## src/rtl/reg_share_pkg.sv

```systemverilog
// Shared constants and helpers for the round-robin shared-register arbiter.
// Both the top and the arbitration sub-module import this package.
package reg_share_pkg;

  localparam int P_NBITS_DEF = 32;
  localparam int P_NREQS_DEF = 4;
  localparam int GRANT_CNT_W = 16;

  // (base + off) mod n, for base < n and off < n
  function automatic int wrap_add(input int base, input int off, input int n);
    int s;
    s = base + off;
    return (s >= n) ? s - n : s;
  endfunction

endpackage

```

## src/rtl/reg_rr_arb.sv

```systemverilog
// Round-robin winner search starting at ptr, plus the next-pointer value.
// The search is purely combinational; the pointer register lives in the top.
module reg_rr_arb
  import reg_share_pkg::*;
#(
  parameter int p_nreqs = P_NREQS_DEF,
  parameter int p_idx_w = $clog2(p_nreqs)
) (
  input  logic [p_nreqs-1:0]  req_val,
  input  logic [p_idx_w-1:0]  ptr,
  input  logic                en,
  output logic [p_nreqs-1:0]  grant,
  output logic [p_idx_w-1:0]  winner,
  output logic [p_idx_w-1:0]  ptr_nxt
);

  logic               found;
  logic [p_idx_w-1:0] idx;

  // NOTE: every signal written here gets a default first, so no path leaves
  // a value unassigned and no latch is inferred.
  always_comb begin
    found   = 1'b0;
    winner  = '0;
    idx     = '0;
    grant   = '0;
    ptr_nxt = ptr;
    for (int off = 0; off < p_nreqs; off++) begin
      idx = p_idx_w'(wrap_add(int'(ptr), off, p_nreqs));
      if (!found && req_val[idx]) begin
        found  = 1'b1;
        winner = idx;
      end
    end
    if (found && en) begin
      grant[winner] = 1'b1;
      ptr_nxt       = p_idx_w'(wrap_add(int'(winner), 1, p_nreqs));
    end
  end

endmodule

```

## src/rtl/reg_share_arbiter.sv

```systemverilog
// N requesters share one output register; round-robin grant, one write per
// cycle, with back-pressure from the consumer and a saturating grant counter.
module reg_share_arbiter
  import reg_share_pkg::*;
#(
  parameter int p_nbits = P_NBITS_DEF,
  parameter int p_nreqs = P_NREQS_DEF,
  parameter int p_idx_w = $clog2(p_nreqs)
) (
  input  logic                         clk,
  input  logic                         reset,
  input  logic [p_nreqs-1:0]           req_val,
  output logic [p_nreqs-1:0]           req_rdy,
  input  logic [p_nreqs*p_nbits-1:0]   req_msg,
  output logic                         q_val,
  input  logic                         q_rdy,
  output logic [p_nbits-1:0]           q,
  output logic [p_idx_w-1:0]           q_src,
  output logic [GRANT_CNT_W-1:0]       grant_cnt
);

  logic               accept;
  logic               do_grant;
  logic [p_nreqs-1:0] grant;
  logic [p_idx_w-1:0] winner;
  logic [p_idx_w-1:0] ptr;
  logic [p_idx_w-1:0] ptr_nxt;
  logic [p_nbits-1:0] win_msg;

  assign accept = !q_val || q_rdy;

  reg_rr_arb #(
    .p_nreqs (p_nreqs),
    .p_idx_w (p_idx_w)
  ) u_arb (
    .req_val (req_val),
    .ptr     (ptr),
    .en      (accept),
    .grant   (grant),
    .winner  (winner),
    .ptr_nxt (ptr_nxt)
  );

  // Grants are masked while reset is held so no requester sees a handshake.
  assign req_rdy  = reset ? grant : '0;
  assign do_grant = |req_rdy;

  always_comb begin
    win_msg = '0;
    for (int i = 0; i < p_nreqs; i++)
      if (winner == p_idx_w'(i)) win_msg = req_msg[i*p_nbits +: p_nbits];
  end

  // NOTE: state uses non-blocking assignments so every register samples the
  // pre-edge values; reset is asynchronous and clears all state immediately.
  always_ff @(posedge clk or negedge reset) begin
    if (!reset) begin
      q_val     <= 1'b0;
      q         <= '0;
      q_src     <= '0;
      ptr       <= '0;
      grant_cnt <= '0;
    end else begin
      if (do_grant) begin
        q_val <= 1'b1;
        q     <= win_msg;
        q_src <= winner;
        ptr   <= ptr_nxt;
        if (grant_cnt != '1) grant_cnt <= grant_cnt + 1'b1;
      end else if (q_rdy) begin
        q_val <= 1'b0;
      end
    end
  end

`ifndef SYNTHESIS
  // "<q_src>:<q>" in hex when q_val, spaces of the same width otherwise.
  function automatic string line_trace();
    string s;
    string b;
    s = $sformatf("%x:%x", q_src, q);
    if (!q_val) begin
      b = "";
      for (int i = 0; i < s.len(); i++) b = {b, " "};
      s = b;
    end
    return s;
  endfunction
`endif

endmodule
```

## config.mk

```make
export PLATFORM = ihp-sg13g2
export DESIGN_NAME = reg_share_arbiter
export DESIGN_NICKNAME = d
export VERILOG_FILES = /design/src/rtl/reg_share_pkg.sv /design/src/rtl/reg_rr_arb.sv /design/src/rtl/reg_share_arbiter.sv
export SDC_FILE = /design/constraint.sdc
export NUM_CORES = 1
export LEC_CHECK = 0
export BUFFER_PORTS_ARGS = -buffer_cell sg13g2_buf_2
export CORE_UTILIZATION = 50
export DETAILED_ROUTE_END_ITERATION = 8
export GPL_TIMING_DRIVEN = 0
export PLACE_DENSITY = 0.95
export SKIP_LAST_GASP = 1
export SLEW_MARGIN = 20
export SYNTH_ARGS = -nofsm -noshare
export SYNTH_HDL_FRONTEND = slang
export SYNTH_HIERARCHICAL = 1
export SYNTH_SLANG_ARGS = --single-unit
```

## constraint.sdc

```tcl
create_clock -name clk -period 3.87 [get_ports clk]
set_input_delay 0.387 -clock clk [delete_from_list [all_inputs] [get_ports clk]]
set_output_delay 0.387 -clock clk [all_outputs]
set_load 0.005 [all_outputs]
```

# Word-level counts from Yosys, hierarchy flattened
# Cells that the tools add are included.
[classes] n_addsub=10 magnitude_cmp=11 eq_ne=4 reduce_logical=15 muxes=31
[ops] operator="$mux W32" count=4
[ops] operator="$mux W2" count=9
[ops] operator="$add A16 B1 Y16 const B" count=1
[ops] operator="$ne A16 B16 Y1 const B" count=1
[ops] operator="$lt A2 B3 Y1 const B" count=5
[ops] operator="$ge A3 B3 Y1 const B" count=4
[ops] operator="$mux W1" count=11
[ops] operator="$sub A2 B1 Y2 const B" count=5
[ops] operator="$bmux W1 S2" count=4
[ops] operator="$mux W4" count=2
[ops] operator="$add A2 B1 Y3 const B" count=2
[ops] operator="$add A2 B2 Y3 const B" count=2
[ops] operator="$logic_and A1 B1 Y1" count=5
[ops] operator="$eq A2 B2 Y1 const B" count=2
[ops] operator="$logic_not A1 Y1" count=4
[ops] operator="$reduce_and A2 Y1" count=2
[ops] operator="$reduce_or A4 Y1" count=1
[ops] operator="$ge A2 B3 Y1 const B" count=1
[ops] operator="$demux W1 S2" count=1
[ops] operator="$eq A2 B1 Y1 const B" count=1
[ops] operator="$ge A2 B1 Y1 const B" count=1
[ops] operator="$logic_not A2 Y1" count=1
[ops] operator="$reduce_bool A2 Y1" count=1
[ops] operator="$logic_or A1 B1 Y1" count=1
[word_totals] register_bits=53 out_inout_bits=55

# Longest topological paths before layout
# Gate-level depths: netlist (run 1).
[depth] depth_word=22 mapped_depth=11 ltp_nobuf=9

# Hierarchy
# The synthesis (run 1) kept the hierarchy.
[by_module_without_submodules] mod="reg_share_arbiter" area_per_inst_um2=5330.7 seq_area_each_um2=2596.4 n_inst=1 cells_per_inst=205
[by_module_without_submodules] mod="reg_rr_arb" area_per_inst_um2=250.4 seq_area_each_um2=0.0 n_inst=1 cells_per_inst=29

# Least setup slack after synthesis (run 1)
# No wires, ideal clock.
[synth_path] path_type="input to register" startpoint="input port req_val[2]" endpoint="register grant_cnt[14]" arrival_ns=1.585 setup_time_ns=0.119 slack_ns=2.166 path_buffers=1 stages=10 path_cell_list="nor2b_1 -> o21ai_1 -> nand3_1 -> or2_2 -> nor2_1 -> nor4_2 -> nor4_2 -> buf_8 -> nand3_1 -> mux2_1"
[synth_via] elab_chain_cells=20
[synth_lines] item="start, declared" line_no="reg_share_arbiter.sv:12" rtl="input logic [p_nreqs-1:0] req_val,"
[synth_lines] item="$bmux W1 S2" line_no="reg_rr_arb.sv:30" rtl="if (!found && req_val[idx]) begin"
[synth_lines] item="$mux W1 (not written as such)" line_no="reg_rr_arb.sv:30"
[synth_lines] item="$mux W1" line_no="reg_rr_arb.sv:30"
[synth_lines] item="$logic_not A1 Y1" line_no="reg_rr_arb.sv:30"
[synth_lines] item="$logic_and A1 B1 Y1" line_no="reg_rr_arb.sv:30"
[synth_lines] item="$mux W1" line_no="reg_rr_arb.sv:30"
[synth_lines] item="$logic_not A1 Y1" line_no="reg_rr_arb.sv:30"
[synth_lines] item="$logic_and A1 B1 Y1" line_no="reg_rr_arb.sv:30"
[synth_lines] item="[... 5 more ...]"
[synth_lines] item="$logic_and A1 B1 Y1 (not written as such)" line_no="reg_rr_arb.sv:36" rtl="grant[winner] = 1'b1;"
[synth_lines] item="$mux W1 (not written as such)" line_no="reg_rr_arb.sv:36"
[synth_lines] item="$demux W1 S2" line_no="reg_rr_arb.sv:36"
[synth_lines] item="$mux W4 *" line_no="reg_rr_arb.sv:35" rtl="if (found && en) begin"
[synth_lines] item="via grant[3]" line_no="reg_share_arbiter.sv:24" rtl="logic [p_nreqs-1:0] grant;"
[synth_lines] item="$mux W4 *" line_no="reg_share_arbiter.sv:45" rtl="assign req_rdy = reset ? grant : '0;"
[synth_lines] item="$reduce_or A4 Y1 *" line_no="reg_share_arbiter.sv:46" rtl="assign do_grant = |req_rdy;"
[synth_lines] item="$reduce_and A2 Y1 (no source line) *"
[synth_lines] item="end signal, assigned" line_no="reg_share_arbiter.sv:69" rtl="if (grant_cnt != '1) grant_cnt <= grant_cnt + 1'b1;"
[synth_lines] item="end, declared" line_no="reg_share_arbiter.sv:19" rtl="output logic [GRANT_CNT_W-1:0] grant_cnt"
# Mark *: on every way through the listed nets, which the timed path passes. The rest lies on a longest branch. The select of a mux whose other input is x is not followed.
# A chain may end at the register's enable or synchronous reset.

# Worst setup path after layout (run 1)
[layout_path] startpoint="register ptr[1]" endpoint="register q[17]"
[layout_via] elab_chain_cells=21
[layout_lines] item="start, declared" line_no="reg_share_arbiter.sv:26" rtl="logic [p_idx_w-1:0] ptr;"
[layout_lines] item="start signal, assigned" line_no="reg_share_arbiter.sv:68" rtl="ptr <= ptr_nxt;"
[layout_lines] item="branches (longest 18 deep; another with $add A2 B1 Y3)"
[layout_lines] item="$mux W4 *" line_no="reg_rr_arb.sv:35"
[layout_lines] item="via grant[3]" line_no="reg_share_arbiter.sv:24"
[layout_lines] item="$mux W4 *" line_no="reg_share_arbiter.sv:45"
[layout_lines] item="$reduce_or A4 Y1 *" line_no="reg_share_arbiter.sv:46"
[layout_lines] item="end signal, assigned" line_no="reg_share_arbiter.sv:66" rtl="q <= win_msg;"
[layout_lines] item="end, declared" line_no="reg_share_arbiter.sv:17" rtl="output logic [p_nbits-1:0] q,"
# Mark *: on every way through the listed nets, which the timed path passes. The select of a mux whose other input is x is not followed.

==> out/summary.txt, run 1 <==
Status -> finished, final reports clean
Pre-CTS WS -> 1.442 ns
Clock sink count -> 53
Via count -> 2745
Ant diodes -> 0
Metal4 wire length -> 468 um
Relative slew slack -> 84.09%
Die width -> 140.7 um
Final setup viols -> 0
Die Ht -> 140.7 um
Global-route wire length before repair -> 21.79 mm
ANT nets after route -> 0
Synthesized area -> 5581 um^2
Core Region -> 10730 um^2
Worst setup SP type -> register
GRT Total Usage -> 10.03%
Routed via count divided by cell count -> 6.033
TAP cells -> 0
Remaining DRCs -> 0
Ys Warns -> 4
Clk root buf -> buf_4
Final hold violations -> 0
Post-CTS Hold Buffers -> 0
Max_cap viols -> 0
Pwr per Cell Area -> 308.2 nW/um^2
Clk buf depth -> 2
Boundary Pins -> 190
Pre-antenna DRT Iters -> 4
GRT Metal4 Usage -> 0.1887%
CP max FO -> 8
Register area share after synthesis -> 46.52%
Area Growth Syn to Fin -> 35.96%
RSZ-0062 raised after global routing -> no
GR Util Metal2 -> 25.48%
Hold path cells -> 1
Synth area leaders -> dfrbpq_1 47%, mux4_1 22%, mux2_1 13%, a21oi_1 2.6%, nand3_1 1.8%
CP Class -> register to register
Initial antenna violation count -> 0
Post-DR wirelength/cell -> 31.98 um
CP arrival -> 2.35 ns
Global Route Metal3 Usage -> 15.63%
Yosys reg bits -> 53
CTS tree -> done
Worst-skew pair later-pin latency -> 0.23 ns
Fmax -> 0.4464 GHz
Final Max Slew Viols -> 0
Syn_nets -> 369
Initial DRC Count -> 186
TNS Setup -> 0 ns
Row count -> 27
Final worst slack -> 1.630 ns
Placed cell area -> 7441 um^2
Synthesized netlist cell count -> 234
Layout cell share with drive strength beyond 1 -> 46.59%
Routability cong. -> 0.6064
Reg2Reg Depth -> 12
Reg clk slew, reported paths -> 0.05 ns
Most Crowded Layer GR -> Metal2
GRT Residual Overflow -> 0
Vias in the first global route -> 2954
Worst VDD drop -> 2.960 mV
Nets@finish -> 589
Slew @ Worst Pin -> 0.3988 ns
# port buffers -> 189
Most frequent cells in the layout -> 193 x buf_2, 53 x dfrbpq_1, 40 x mux2_1
Hpwl dp -> 12.48 mm
Min Tclk post-route -> 2.240 ns
Postcts setup bufs -> 0
Hold Path Class -> register to register
Clk_skew -> 0.005936 ns
Pleak -> 258.2 nW
Yosys cell types -> 29
CTS Buf Count -> 9
Syn Area/Cell -> 23.85 um^2
Worst Setup End Kind -> register
Fin area -> 7588 um^2
Synth top area share -> 46.52%
Crit share post-route -> 57.89%
Die area -> 19780 um^2
WL final -> 14.55 mm
Post-synth top area cell -> dfrbpq_1
Initial Util -> 52.02%
Largest net degree at the start of global routing -> 9
Most common cell after layout, fill and taps aside -> buf_2
Resize count post-CTS -> 0
H-tree lvl count -> 3
Metal3 WL -> 6.355 mm
Max-fanout violation count -> 0
Worst EP required -> 3.98 ns
Metal2 wire length -> 7.726 mm
## sequential cells by signal, summed over array words and instances, names as in the netlist
name	cells
q_val	1
grant_cnt	16
q_src	2
q	32
ptr	2
## through the flow
step           power, W  hold slack (ns)  util [%]  cells
6_report       0.002338           0.3207     70.73    455
5_1_grt        0.002454           0.3307     70.73    455
4_1_cts        0.002350           0.3235     70.73    455
3_5_place_dp   0.002152           0.3104     69.36    443
3_3_place_gp   0.002091           0.2981     68.00    423
2_1_floorplan  0.001787           0.2863         -    234
## area by class of cell
| cell class | instances | area [um^2] |
|---|---|---|
| Fill cell | 459 | 3141 |
| Multi-Input combinational cell | 160 | 2794 |
| Sequential cell | 53 | 2596 |
| Timing Repair Buffer | 209 | 1860 |
| Buffer | 13 | 147.0 |
| Clock buffer | 9 | 130.6 |
| Inverter | 8 | 43.55 |
| Clock inverter | 3 | 16.33 |
## report_power, final
| group | total, W | internal (W) | switching, W |
|---|---|---|---|
| registers | 0.00116 | 0.00106 | 0.0000974 |
| logic | 0.000978 | 0.000617 | 0.000361 |
| clock network | 0.000200 | 0.0000881 | 0.000112 |
| total | 0.00234 | 0.00177 | 0.000570 |
## critical path: stages (launching register included)
cell      delay (ns)
dfrbpq_1        0.27
mux2_1          0.20
nand2_1         0.04
nand3_1         0.19
or2_2           0.20
nor2_1          0.11
nor4_2          0.11
nor2_1          0.07
buf_4           0.10
buf_1           0.20
buf_4           0.17
buf_1           0.23
mux2_1          0.22
## path summary, 6_finish.rpt
kind | slack (ns) | startpoint | end
worst max-delay path | 1.63 | ptr[1]$_DFFE_PN0P_ | q[17]$_DFFE_PN0P_
worst min-delay path | 0.32 | q[10]$_DFFE_PN0P_ | q[10]$_DFFE_PN0P_
worst max register to register | 1.63 | ptr[1]$_DFFE_PN0P_ | q[17]$_DFFE_PN0P_
worst min register to register | 0.32 | q[10]$_DFFE_PN0P_ | q[10]$_DFFE_PN0P_
max in group asynchronous | 2.79 | reset | q[12]$_DFFE_PN0P_
min in group asynchronous | 0.51 | reset | q_val$_DFFE_PN0P_
## synth_stat cells
library cell	count
dfrbpq_1	53
mux2_1	40
mux4_1	32
a21oi_1	16
nor2_1	13
nand3_1	11
inv_1	8
nand2b_1	8
nand2_1	7
and2_1	6
buf_1	4
buf_2	4
buf_4	4
o21ai_1	4
nand4_1	3
nor3_1	3
and3_1	2
nor4_1	2
nor4_2	2
xnor2_1	2
xor2_1	2
a22oi_1	1
buf_8	1
nand3b_1	1
nor2b_1	1
nor2b_2	1
nor3_2	1
or2_2	1
or4_1	1
## cells by family (layout without fill, tap and decap cells)
family                 count (synthesis)  count (layout)  synth area share [%]
multiplexers                          72              72                 34.85
buffers and inverters                 21             242                 3.414
AO/OA/AOI/OAI                         21              21                 3.445
AND/OR/NAND/NOR                       63              63                 10.73
flip-flops                            53              53                 46.52
XOR/XNOR                               4               4                 1.040
## per-layer routing
metal   up-vias  part of all wire (%)
Metal1     1405                     -
Metal3       95                    44
Metal5        -                     0
Metal2     1245                    53
Metal4        0                   3.2
(Power assumes the default switching activity.)
==> run 2, diff against run 1 <==
CORE_UTILIZATION = 42   (was 50)
PLACE_DENSITY = 0.86   (was 0.95)
clock period = 1.9 ns   (was 3.87 ns; I/O delays follow)
==> run 2 against run 1 <==
Largest power group unchanged. Cell count is 2.0% higher. Sequential power is 100% higher. Clock power is 110% higher. Critical path depth is 1 lower. Fmax is 25% higher. Utilization is 11 points lower. Total power is 110% higher. Count of clock-buffer cells in the layout stayed put. Largest cell class unchanged. Global-route usage is 0.92 points lower. Final area is 1.6% higher. Combinational power is 110% higher.
==> out/summary.txt, run 2 (synthesis gave the netlist of run 1 again) <==
Post-DR wirelength/cell -> 32.78 um (+2.5%)
Slew @ Worst Pin -> 0.2910 ns (-0.1078 ns)
Hold path cells -> 3 (+2)
Reg2Reg Setup Slack -> 0.11 ns (-1.52 ns)
Post-CTS Hold Buffers -> 0 (unchanged)
TAP cells -> 0 (unchanged)
Row count -> 30 (+11%)
Max Used Layer -> Metal5
Pleak -> 389.5 nW (+51%)
Area Growth Syn to Fin -> 38.10%
GRT Total Usage -> 9.106% (-0.92 points)
Routability cong. -> 0.6371 (+5.1%)
Endpoint, Worst Hold -> q_val$_DFFE_PN0P_
Most frequent cells in the layout -> 197 x buf_2, 52 x dfrbpq_1, 40 x mux2_1
Status -> finished, final reports clean
Final setup viols -> 0 (unchanged)
Max FFs per register -> 32 (unchanged)
Die width -> 150.3 um (+6.8%)
Metal4 wire length -> 356 um (-24%)
Max_cap viols -> 0 (unchanged)
# port buffers -> 189 (unchanged)
Most common cell after layout, fill and taps aside -> buf_2
Largest net degree at the start of global routing -> 9 (unchanged)
Pre-antenna DRT Iters -> 4 (unchanged)
Initial antenna violation count -> 0 (unchanged)
Via count -> 2744 (-0.036%)
Layout fillers -> 661 (+44%)
Reg2Reg Depth -> 11 (-1)
Clock sink count -> 53 (unchanged)
Clk buf depth -> 2 (unchanged)
CP max FO -> 8 (unchanged)
Min Tclk post-route -> 1.788 ns (-0.4525 ns)
Metal3 WL -> 6.420 mm (+1.0%)
Final Max Slew Viols -> 0 (unchanged)
H-tree lvl count -> 3 (unchanged)
Global-route wire length before repair -> 22.54 mm (+3.4%)
Pwr per Cell Area -> 628.1 nW/um^2 (+100%)
Tot Pwr -> 0.004841 W (+110%)
Clk root buf -> buf_4
Worst R2R End -> q[19]$_DFFE_PN0P_
CTS tree -> done
CP Class -> register to register
Initial Util -> 42.90% (-9.1 points)
WL final -> 15.21 mm (+4.5%)
Register with the most flip-flops -> q
Worst-skew pair later-pin latency -> 0.23 ns (about the same)
Reg clk slew, reported paths -> 0.05 ns (about the same)
Nets@finish -> 598 (+1.5%)
Max-fanout violation count -> 0 (unchanged)
ANT nets after route -> 0 (unchanged)
Core Region -> 13010 um^2 (+21%)
Crit share post-route -> 94.10% (+36 points)
GRT Residual Overflow -> 0 (unchanged)
Die Ht -> 150.3 um (+6.8%)
Ant diodes -> 0 (unchanged)
Vias in the first global route -> 2933 (-0.71%)
TNS Setup -> 0 ns (unchanged)
Worst VDD drop -> 7.216 mV (+140%)
Layout cell share with drive strength beyond 1 -> 48.28% (+1.7 points)
Hold Path Class -> input pin to register
Initial DRC Count -> 149 (-20%)
Metal2 wire length -> 8.428 mm (+9.1%)
Final hold violations -> 0 (unchanged)
CTS Buf Count -> 9 (unchanged)
Fmax -> 0.5593 GHz (+25%)
Remaining DRCs -> 0 (unchanged)
Relative slew slack -> 88.39% (+4.3 points)
Clk_skew -> 0.005651 ns (-0.0002859 ns)
CP arrival -> 1.90 ns (-0.45 ns)
Worst Setup End Kind -> register
HP Start -> q_rdy
Worst setup SP type -> register
R2r startpoint -> ptr[1]$_DFFE_PN0P_
Boundary Pins -> 190 (unchanged)
Worst EP required -> 2.01 ns (-1.97 ns)
Routed via count divided by cell count -> 5.914 (-2.0%)
Hold Slack -> 0.1883 ns (-0.1325 ns)
Hpwl dp -> 12.88 mm (+3.2%)
Core Util, Final -> 59.25% (-11 points)
Die area -> 22580 um^2 (+14%)
Largest registers -> q x32, grant_cnt x16
## run 2: cell types whose count changed in the layout (fill, tap and decap cells not counted), sizes merged
cell / delta
buf: +9
## run 2: per-layer routing
layer | vias up | track usage (%)
Metal5 | - | 0
Metal4 | 2 | 0.08185
Metal3 | 79 | 13.54
Metal2 | 1242 | 24.00
Metal1 | 1421 | -
## run 2: metrics by stage
stage	setup slack (ns)	area (um^2)	cells
final	0.1122	7708	464
after global routing	-0.003164	7708	464
after CTS	0.001972	7653	462
after detailed placement	-0.3640	7448	444
after global placement	0.05172	7296	423
after floorplan	0.3193	5581	234
## run 2: worst max path at each step
stage	from	end	slack [ns]
after floorplan	ptr[1]$_DFFE_PN0P_	grant_cnt[14]$_DFFE_PN0P_	0.32
after global routing	ptr[1]$_DFFE_PN0P_	grant_cnt[14]$_DFFE_PN0P_	-0.003
after detailed placement	ptr[1]$_DFFE_PN0P_	q[19]$_DFFE_PN0P_	-0.36
after global placement	reset	grant_cnt[14]$_DFFE_PN0P_	0.05
final	ptr[1]$_DFFE_PN0P_	q[19]$_DFFE_PN0P_	0.11
after CTS	ptr[1]$_DFFE_PN0P_	q[19]$_DFFE_PN0P_	0.002
## run 2: what timing repair did
action	in CTS	in global routing
gates resized for setup	7	9
endpoints found under the setup margin	34	32
setup buffers	6	2
pin swaps	1	1
## run 2: power breakdown
part	total (W)	switching, W	internal (W)
Sequential	0.00236	0.000198	0.00217
Combinational	0.00206	0.000751	0.00131
Clock	0.000416	0.000236	0.000180
Total	0.00484	0.00118	0.00366
## run 2: final cells by class
class                           instances  area, um^2  share of cell area, %
Multi-Input combinational cell        160        2803                  36.37
Sequential cell                        53        2598                  33.71
Timing Repair Buffer                  218        1969                  25.54
Buffer                                 13       147.0                  1.907
Clock buffer                            9       130.6                  1.695
Inverter                                8       43.55                 0.5650
Clock inverter                          3       16.33                 0.2119
## run 2: worst max-delay path, cell delays in order (launching register included)
cell	delay (ns)
dfrbpq_2	0.23
mux2_1	0.18
nand2_1	0.05
nand3_1	0.11
buf_1	0.10
buf_1	0.07
inv_1	0.03
buf_2	0.14
buf_2	0.14
buf_2	0.22
mux4_1	0.28
mux2_1	0.13
==> run 3, diff against run 2 <==
ABC_AREA = 1   (was not set)
CORE_UTILIZATION = 43   (was 42)
==> run 3 against run 2 <==
The flow now finishes with violations (negative setup slack). Wire length up 32%. Critical path depth increased by 9. Fmax decreased by 8.1%. Clock skew increased by 0.0014 ns. Global-route usage up 1.6 points. Utilization up 9.0 points. Die area rose by 2.2%. Register-to-register slack worse by 0.16 ns. Largest cell class is now buffers.
==> out/summary.txt, run 3 <==
Area Growth Syn to Fin -> 53.63%
Crit share post-route -> 102.4% (+8.3 points)
CTS Buf Count -> 9 (unchanged)
Hold Slack -> 0.1709 ns (-0.01742 ns)
Largest net degree at the start of global routing -> 9 (unchanged)
Ant diodes -> 0 (unchanged)
Reg clk slew, reported paths -> 0.05 ns (about the same)
Via count -> 4113 (+50%)
Yosys reg bits -> 53 (unchanged)
Stages on the worst setup path -> 20 (+9)
Vias in the first global route -> 4054 (+38%)
Register area share after synthesis -> 44.20% (-2.3 points)
Synthesized area -> 5877 um^2 (+5.3%)
Min Tclk post-route -> 1.945 ns (+0.1575 ns)
Post-DR wirelength/cell -> 28.81 um (-12%)
Die area -> 23080 um^2 (+2.2%)
Nets@finish -> 830 (+39%)
Top FF cell, synth -> dfrbpq_1
Metal2 wire length -> 10.45 mm (+24%)
Most frequent cell after synthesis -> a22oi_1
# port buffers -> 189 (unchanged)
Most frequent cells in the layout -> 208 x buf_2, 64 x a22oi_1, 56 x buf_1
Slowest cell on the critical path -> dfrbpq_2
Routability cong. -> 0.6636 (+4.2%)
Final setup viols -> 29 (+29)
Remaining DRCs -> 0 (unchanged)
Fmax -> 0.5140 GHz (-8.1%)
Row count -> 30 (unchanged)
Synthesized netlist cell count -> 414 (+77%)
Initial antenna violation count -> 0 (unchanged)
Final Max Slew Viols -> 0 (unchanged)
GRT Total Usage -> 10.70% (+1.6 points)
CP top delay family -> buffers and inverters
Max_cap viols -> 0 (unchanged)
Layout cell share with drive strength beyond 1 -> 44.54% (-3.7 points)
Hold Path Class -> input pin to register
WL final -> 20.05 mm (+32%)
Worst path cell trace -> buf_8, xnor2_1, buf_1, nor2_2, nor3_2, nor2_2, nand2_2, nand2_2, buf_1, and2_1, nand2_2, nand2_2, nor2_2, buf_8, inv_8, buf_16, buf_16, buf_16, buf_16, a21oi_2
CP max FO -> 8 (unchanged)
Relative slew slack -> 90.18% (+1.8 points)
Initial DRC Count -> 282 (+89%)
Crit path from -> ptr[0]$_DFFE_PN0P_
Yosys cell types -> 25 (-14%)
Post-CTS Hold Buffers -> 0 (unchanged)
Largest registers -> q x32, grant_cnt x16
Metal4 wire length -> 1.073 mm (+200%)
Crit path buf inv count -> 9 (+3)
Die Ht -> 151.9 um (+1.1%)
Worst Setup End Kind -> register
Initial Util -> 44.43% (+1.5 points)
H-tree lvl count -> 3 (unchanged)
Syn_nets -> 549 (+49%)
Syn Area/Cell -> 14.20 um^2 (-40%)
Worst-skew pair later-pin latency -> 0.23 ns (about the same)
Boundary Pins -> 190 (unchanged)
Synth area leaders -> dfrbpq_1 44%, a22oi_1 12%, nor2_1 5.9%, nand3_1 5.9%, a21oi_1 5.6%
Metal3 WL -> 8.525 mm (+33%)
Top cells by count, synth -> 64 x a22oi_1, 53 x dfrbpq_1, 48 x nor2_1
TAP cells -> 0 (unchanged)
RSZ-0062 raised after global routing -> yes
Die width -> 151.9 um (+1.1%)
GRT Residual Overflow -> 0 (unchanged)
Clock sink count -> 53 (unchanged)
Status -> complete, but fails checks
Post-synth top area cell -> dfrbpq_1
Clk root buf -> buf_4
R2r startpoint -> ptr[0]$_DFFE_PN0P_
CP arrival -> 2.05 ns (+0.15 ns)
Delay of the slowest cell on the worst path -> 0.21 ns (-0.07 ns)
Failing checks -> negative setup slack
ANT nets after route -> 0 (unchanged)
HP Start -> q_rdy
CTS tree -> done
Slew @ Worst Pin -> 0.2463 ns (-0.04469 ns)
Most common cell after layout, fill and taps aside -> buf_2
Ys Warns -> 4 (unchanged)
Final worst slack -> -0.04537 ns (-0.1575 ns)
Hpwl dp -> 15.62 mm (+21%)
Reg2Reg Depth -> 20 (+9)
Worst setup SP type -> register
Register with the most flip-flops -> q
Routed via count divided by cell count -> 5.909 (about the same)
CP Class -> register to register
Pre-antenna DRT Iters -> 4 (unchanged)
Max FFs per register -> 32 (unchanged)
Clk_skew -> 0.007041 ns (+0.001391 ns)
Worst EP required -> 2.01 ns (about the same)
Final hold violations -> 0 (unchanged)
Max-fanout violation count -> 0 (unchanged)
Hold path cells -> 3 (unchanged)
Core Region -> 13230 um^2 (+1.7%)
Clk buf depth -> 2 (unchanged)
Global-route wire length before repair -> 28.22 mm (+25%)
Synth top area share -> 44.20% (-2.3 points)
-- run 3: changes by cell type after synthesis, moves of 27 or more --
cell,previous run,this run
a22oi_1,1,64
and2_1,6,33
mux2_1,40,2
mux4_1,32,0
nand2_1,7,42
nand3_1,11,38
nor2_1,13,48
-- run 3: per-stage QoR --
stage                     cell area (um^2)  instances  util [%]  setup TNS, ns  setup WS [ns]
after floorplan                       5880        414         -              0         0.1280
after global placement                7595        603     57.42         -4.792        -0.2244
after detailed placement              7842        637     59.29         -31.64        -0.8618
after CTS                             8277        670     62.58              0        0.01646
after global routing                  9028        696     68.26         -6.030        -0.1658
final                                 9028        696     68.26        -0.6976       -0.04537
-- run 3: cell families (layout without fill, tap and decap cells) --
logic type	after synthesis	after routing	share of synthesized area, %
and+or+nand+nor	188	188	27.15
AOI/OAI and AO/OA	106	106	18.31
buffers and inverters	55	337	7.258
DFF	53	53	44.20
xor gates and xnor gates	10	10	2.471
muxes	2	2	0.6177
-- run 3: timing repair --
| item | CTS | global route |
|---|---|---|
| cloned | 0 | 0 |
| pin swaps | 11 | 32 |
| setup buffers | 23 | 30 |
| setup endpoints to repair | 54 | 51 |
| gates resized for setup | 43 | 88 |
-- run 3: final timing paths --
check                                          to  slack, ns
worst max-delay path             q[0]$_DFFE_PN0P_      -0.05
worst min-delay path            q_val$_DFFE_PN0P_       0.17
worst max register to register   q[0]$_DFFE_PN0P_      -0.05
worst min register to register  q[14]$_DFFE_PN0P_       0.30
max in group asynchronous        q[3]$_DFFE_PN0P_       1.03
min in group asynchronous        q[4]$_DFFE_PN0P_       0.50
-- run 3: tightest hold or removal path, cell delays in order --
cell      delay [ns]
buf_2           0.05
nand2b_1        0.07
nand2_1         0.05
-- run 3: metal layers --
layer / share of wire (%) / global-route usage, % / vias up
Metal5: 0 / 0 / -
Metal4: 5.4 / 0.4910 / 0
Metal3: 43 / 16.93 / 182
Metal2: 52 / 26.59 / 1903
Metal1: - / - / 2028
-- run 3: final cells by class --
| class | instances | area (um^2) |
|---|---|---|
| repair buffers | 272 | 2707 |
| inverters | 31 | 194.1 |
| clock buffers | 9 | 130.6 |
| multi-input cells | 306 | 3012 |
| flip-flops and latches | 53 | 2604 |
| fillers | 635 | 4199 |
| plain buffers | 22 | 364.7 |
| clock inverters | 3 | 16.33 |
Power of run 3 is left out: the tool's default activity adds up to more than one toggle a clock period on the data nets, which glitch-free logic cannot reach.
